<file path="config.mk">
export PLATFORM = asap7
export DESIGN_NAME = trigger_conditioner
export DESIGN_NICKNAME = d
export VERILOG_FILES = /design/src/rtl/trigger_conditioner.sv
export SDC_FILE = /design/constraint.sdc
export NUM_CORES = 1
export LEC_CHECK = 0
export ABC_AREA = 0
export BUFFER_PORTS_ARGS = -buffer_cell BUFx2_ASAP7_75t_R
export CAP_MARGIN = 0
export CORE_UTILIZATION = 40
export CORNER = WC
export CTS_BUF_LIST = BUFx4_ASAP7_75t_R BUFx8_ASAP7_75t_R
export CTS_CLUSTER_SIZE = 40
export DETAILED_ROUTE_END_ITERATION = 8
export SKIP_LAST_GASP = 1
export SLEW_MARGIN = 5
export SYNTH_ARGS = -nofsm -noshare
export SYNTH_HDL_FRONTEND = slang
export SYNTH_SLANG_ARGS = --single-unit
</file>
<file path="constraint.sdc">
# times in ps, capacitances in fF
create_clock -name clk -period 542 [get_ports clk]
set_input_delay 27.1 -clock clk [delete_from_list [all_inputs] [get_ports clk]]
set_output_delay 27.1 -clock clk [all_outputs]
set_load 0.5 [all_outputs]
</file>
<file path="src/rtl/trigger_conditioner.sv">
// Turns a bouncy asynchronous pushbutton into clean one-cycle trigger pulses,
// with optional auto-repeat while the debounced button stays held.
module trigger_conditioner #(
    parameter int unsigned DEBOUNCE_CYCLES = 16,
    parameter int unsigned REPEAT_DELAY    = 64,
    parameter int unsigned REPEAT_PERIOD   = 16,
    parameter int unsigned CNT_W           = 16
) (
    input  logic clk,
    input  logic reset,
    input  logic btn_in,
    input  logic repeat_en,
    output logic trig,
    output logic btn_level,
    output logic repeating
);

    typedef enum logic [1:0] {
        ST_IDLE   = 2'b00,
        ST_HELD   = 2'b01,
        ST_REPEAT = 2'b10
    } state_t;

    localparam logic [CNT_W-1:0] CNT_ZERO    = {CNT_W{1'b0}};
    localparam logic [CNT_W-1:0] CNT_ONE     = CNT_W'(1);
    localparam logic [CNT_W-1:0] DEB_LAST    = CNT_W'(DEBOUNCE_CYCLES - 32'd1);
    localparam logic [CNT_W-1:0] DELAY_LAST  = CNT_W'(REPEAT_DELAY - 32'd1);
    localparam logic [CNT_W-1:0] PERIOD_LAST = CNT_W'(REPEAT_PERIOD - 32'd1);

    logic             sync1_r;
    logic             sync2_r;
    logic [CNT_W-1:0] deb_cnt_r;
    logic [CNT_W-1:0] deb_cnt_next_s;
    logic             level_r;
    logic             level_next_s;
    logic             level_rise_s;
    logic             level_fall_s;

    state_t           state_r;
    state_t           state_next_s;
    logic [CNT_W-1:0] timer_r;
    logic [CNT_W-1:0] timer_next_s;
    logic             trig_r;
    logic             trig_next_s;
    logic             repeating_r;

    // Two-flop synchronizer for the raw asynchronous input.
    always_ff @(posedge clk) begin
        if (reset) begin
            sync1_r <= 1'b0;
            sync2_r <= 1'b0;
        end else begin
            sync1_r <= btn_in;
            sync2_r <= sync1_r;
        end
    end

    // Debounce: any single cycle of agreement restarts the mismatch count.
    always_comb begin
        deb_cnt_next_s = CNT_ZERO;
        level_next_s   = level_r;
        level_rise_s   = 1'b0;
        level_fall_s   = 1'b0;
        if (sync2_r != level_r) begin
            if (deb_cnt_r == DEB_LAST) begin
                level_next_s   = sync2_r;
                deb_cnt_next_s = CNT_ZERO;
                level_rise_s   = sync2_r;
                level_fall_s   = ~sync2_r;
            end else begin
                deb_cnt_next_s = deb_cnt_r + CNT_ONE;
            end
        end else begin
            deb_cnt_next_s = CNT_ZERO;
        end
    end

    // Debounce counter and debounced level registers.
    always_ff @(posedge clk) begin
        if (reset) begin
            deb_cnt_r <= CNT_ZERO;
            level_r   <= 1'b0;
        end else begin
            deb_cnt_r <= deb_cnt_next_s;
            level_r   <= level_next_s;
        end
    end

    // Press/repeat FSM; a release wins over any pulse due on the same edge.
    always_comb begin
        state_next_s = state_r;
        timer_next_s = timer_r;
        trig_next_s  = 1'b0;
        if (level_fall_s) begin
            state_next_s = ST_IDLE;
            timer_next_s = CNT_ZERO;
        end else begin
            case (state_r)
                ST_IDLE: begin
                    timer_next_s = CNT_ZERO;
                    if (level_rise_s) begin
                        trig_next_s  = 1'b1;
                        state_next_s = ST_HELD;
                    end else begin
                        state_next_s = ST_IDLE;
                    end
                end
                ST_HELD: begin
                    if (repeat_en) begin
                        if (timer_r == DELAY_LAST) begin
                            trig_next_s  = 1'b1;
                            timer_next_s = CNT_ZERO;
                            state_next_s = ST_REPEAT;
                        end else begin
                            timer_next_s = timer_r + CNT_ONE;
                        end
                    end else begin
                        timer_next_s = CNT_ZERO;
                    end
                end
                ST_REPEAT: begin
                    if (!repeat_en) begin
                        timer_next_s = CNT_ZERO;
                        state_next_s = ST_HELD;
                    end else if (timer_r == PERIOD_LAST) begin
                        trig_next_s  = 1'b1;
                        timer_next_s = CNT_ZERO;
                    end else begin
                        timer_next_s = timer_r + CNT_ONE;
                    end
                end
                default: begin
                    state_next_s = ST_IDLE;
                    timer_next_s = CNT_ZERO;
                end
            endcase
        end
    end

    // FSM state, repeat timer and registered outputs.
    always_ff @(posedge clk) begin
        if (reset) begin
            state_r     <= ST_IDLE;
            timer_r     <= CNT_ZERO;
            trig_r      <= 1'b0;
            repeating_r <= 1'b0;
        end else begin
            state_r     <= state_next_s;
            timer_r     <= timer_next_s;
            trig_r      <= trig_next_s;
            repeating_r <= (state_next_s == ST_REPEAT);
        end
    end

    assign trig      = trig_r;
    assign btn_level = level_r;
    assign repeating = repeating_r;

endmodule

</file>
==> impl_metrics.env <==
export IMPL_status="finished, final reports clean"
export IMPL_areaGrowthSynthToFinish_pct=3.62
export IMPL_holdPathStages=4
export IMPL_final_cell_area_sq_um=31.3
export IMPL_ir_drop_mv=0.893
export IMPL_worst_hold_startpoint="reset"
export IMPL_final_antenna_net_count=0
export IMPL_ys_top_cells_by_area="DFFHQNx1 37%, XOR2x2 6.9%, OA211x2 6.2%"
export IMPL_hold_viol_final=0
export IMPL_reg2reg_depth=4
export IMPL_whs_endpoint="sync2_r$_SDFF_PP0_"
export IMPL_grt_pass1_wl_um=739
export IMPL_fin_crit_ps=445
export IMPL_required_ps=619
export IMPL_worstHoldPathType="in -> reg"
export IMPL_avgRoutedWirePerCell_um=1.64
export IMPL_synth_top_area_share_pct=36.6
export IMPL_ys_seq_area_share_pct=36.6
export IMPL_drtIter0Drc=54
export IMPL_synth_cells=216
export IMPL_cp_start_kind="flop"
export IMPL_rows=31
export IMPL_critPathCaptureType="flop"
export IMPL_r2r_end="timer_r[5]$_SDFF_PP0_"
export IMPL_dp_hpwl_um=309
export IMPL_finalSetupViolCount=0
export IMPL_gp_congestion=0.534
export IMPL_finalCritPeriodShare_pct=82.1
export IMPL_max_stage_delay_ps=111
export IMPL_syn_area_sq_um=30.3
export IMPL_fin_util_pct=43.3
export IMPL_ctsResizeCount=0
export IMPL_clockRootBuffer="BUFx4"
export IMPL_cp_cell_sequence="OR5x1, NOR2x1, AOI211x1, OA211x2"
export IMPL_yosys_area_top_type="DFFHQNx1"
export IMPL_drv_cap=0
export IMPL_clock_latency_ps=80
export IMPL_post_dp_cell_area_sq_um=30.3
export IMPL_synth_flop_cell="DFFHQNx1"
export IMPL_power_per_cell_area_nw_per_um2=3380
export IMPL_arrival_ps=522
export IMPL_layout_nets=214
export IMPL_fin_setup_tns_ps=0
export IMPL_n_antenna_cell=0
export IMPL_drive_gt1_share_pct=37.1
export IMPL_slowest_stage="DFFHQNx1"
export IMPL_tightest_slew_ps=185
export IMPL_skew_ps=5.36
export IMPL_gr_total_overflow=0
export IMPL_wl_um=445
export IMPL_r2r_start="timer_r[0]$_SDFF_PP0_"
export IMPL_worstPathMaxFanout=12
export IMPL_cts_setup_buffers=0
export IMPL_drc=0
export IMPL_io_buffer_count=6
export IMPL_p_leak_nw=393
export IMPL_yosysUniqueCellTypes=29
export IMPL_die_x_um=10.7
export IMPL_rsz0062_at_grt="false"
export IMPL_r2r_setup_slack_ps=97
export IMPL_start_util_pct=41.8
export IMPL_grt_max_degree=15
export IMPL_cts_tree="done"
export IMPL_grt_usage_pct=5.06
export IMPL_max_freq_ghz=2.25
export IMPL_grt_pass1_vias=1642
export IMPL_avgSynthCellArea_sq_um=0.140
export IMPL_routed_via_count=1823
export IMPL_ioPinCount=7
export IMPL_relSlewSlack_pct=42.1
export IMPL_ys_warn_count=1
export IMPL_path_buf_inv=0
export IMPL_die_h_um=10.7
export IMPL_die_area_sq_um=114
export IMPL_cts_sinks=38
export IMPL_h_tree_depth=2
export IMPL_ys_ff_latch=38
export IMPL_viasPerCell=6.70
export IMPL_core_area_sq_um=72.3
export IMPL_final_max_slew_viol_count=0
export IMPL_cts_buffers=5
export IMPL_clk_pin_slew_ps=32
export IMPL_syn_nets=220
export IMPL_drtPass1Iterations=2
export IMPL_cts_hold_buf=3
export IMPL_async_reset_ff_share_pct=0
export IMPL_clockBufferDepth=2
export IMPL_crit_family="compound AO/OA/AOI/OAI gates"
export IMPL_critical_path_class="reg -> reg"
==> final cells by class <==
class / instances / area [sq um]
flip-flops and latches: 38 / 11.1
repair buffers: 11 / 0.802
multi-input cells: 142 / 16.4
inverters: 12 / 0.525
well taps: 62 / 1.81
clock buffers: 7 / 0.714
fillers: 379 / 41.0
==> cells in the final DEF (no fill, tap or decap), types with 2 or more instances in the layout <==
cell,count
OR4x1,8
NOR3x1,2
XOR2x2,13
AND3x1,11
AND4x1,6
OA211x2,16
OA31x2,3
AO21x1,2
AOI211x1,2
INVx1,12
NOR2x1,3
OR5x1,3
NAND2x1,10
BUFx4,7
OA21x2,3
OR2x2,6
OR3x1,15
AND2x2,14
OAI21x1,13
XNOR2x2,2
BUFx2,11
DFFHQNx1,38
AOI221x1,5
==> worst register-to-register path, stage by stage (launching register included) <==
cell	delay (ps)
DFFHQNx1	111
OR5x1	107
NOR2x1	50
AOI211x1	98
OA211x2	78
==> power breakdown <==
part	switching, mW	internal [mW]
combinational	0.000862	0.00106
sequential	0.000208	0.0653
clock	0.0201	0.0182
total	0.0212	0.0845
==> synth_stat cells (5+ instances only) <==
master	n
AND2x2	14
AND3x1	11
AND4x1	6
AOI221x1	5
BUFx2	11
BUFx3	8
BUFx6f	5
DFFHQNx1	38
INVx1	12
NAND2x1	10
OA211x2	16
OAI21x1	13
OR2x2	6
OR3x1	15
OR4x1	8
XOR2x2	13
==> registers in the layout, indices dropped and copies added (netlist names) <==
register	flops
sync2_r	1
trig	1
deb_cnt_r	16
state_r	2
sync1_r	1
btn_level	1
timer_r	16
==> how the worst max path moves through the flow <==
stage / cells past startpoint / start / slack, ps / to
4_1_cts: 4 / timer_r[0]$_SDFF_PP0_ / 98 / timer_r[10]$_SDFF_PP0_
6_report: 4 / timer_r[0]$_SDFF_PP0_ / 97 / timer_r[5]$_SDFF_PP0_
3_5_place_dp: 4 / timer_r[0]$_SDFF_PP0_ / 100 / timer_r[1]$_SDFF_PP0_
3_3_place_gp: 4 / timer_r[0]$_SDFF_PP0_ / 104 / timer_r[0]$_SDFF_PP0_
5_1_grt: 4 / timer_r[0]$_SDFF_PP0_ / 81 / timer_r[4]$_SDFF_PP0_
2_1_floorplan: 6 / timer_r[1]$_SDFF_PP0_ / 105 / timer_r[10]$_SDFF_PP0_
==> layer usage <==
layer	up-vias	wire length, um	track usage (%)	part of all wire [%]
M1	748	-	-	-
M2	1017	206	12.5	46
M3	51	203	8.87	46
M4	7	28	2.09	6.3
M5	0	7	1.35	1.6
M6	0	0	0	0
M7	-	0	0	0
==> metrics by stage <==
stage / total power [mW] / instances / hold slack (ps) / setup slack [ps]
after detailed placement: 0.0700 / 261 / 46.2 / 99.8
after global routing: 0.109 / 272 / 2.75 / 81.3
after CTS: 0.107 / 271 / 0.577 / 98.1
after floorplan: 0.0695 / 216 / 19.9 / 105
after global placement: 0.0700 / 261 / 47.5 / 104
final: 0.106 / 272 / 5.57 / 97.0
==> cells by family (layout without fill, tap and decap cells) <==
logic type                after synthesis  in the layout  share of synthesized area (%)
AOI/OAI and AO/OA                      46             46                           21.0
xor gates and xnor gates               15             15                           7.95
buffers and inverters                  36             30                           9.11
DFF                                    38             38                           36.6
and+or+nand+nor                        81             81                           25.3
(Power assumes the default switching activity.)
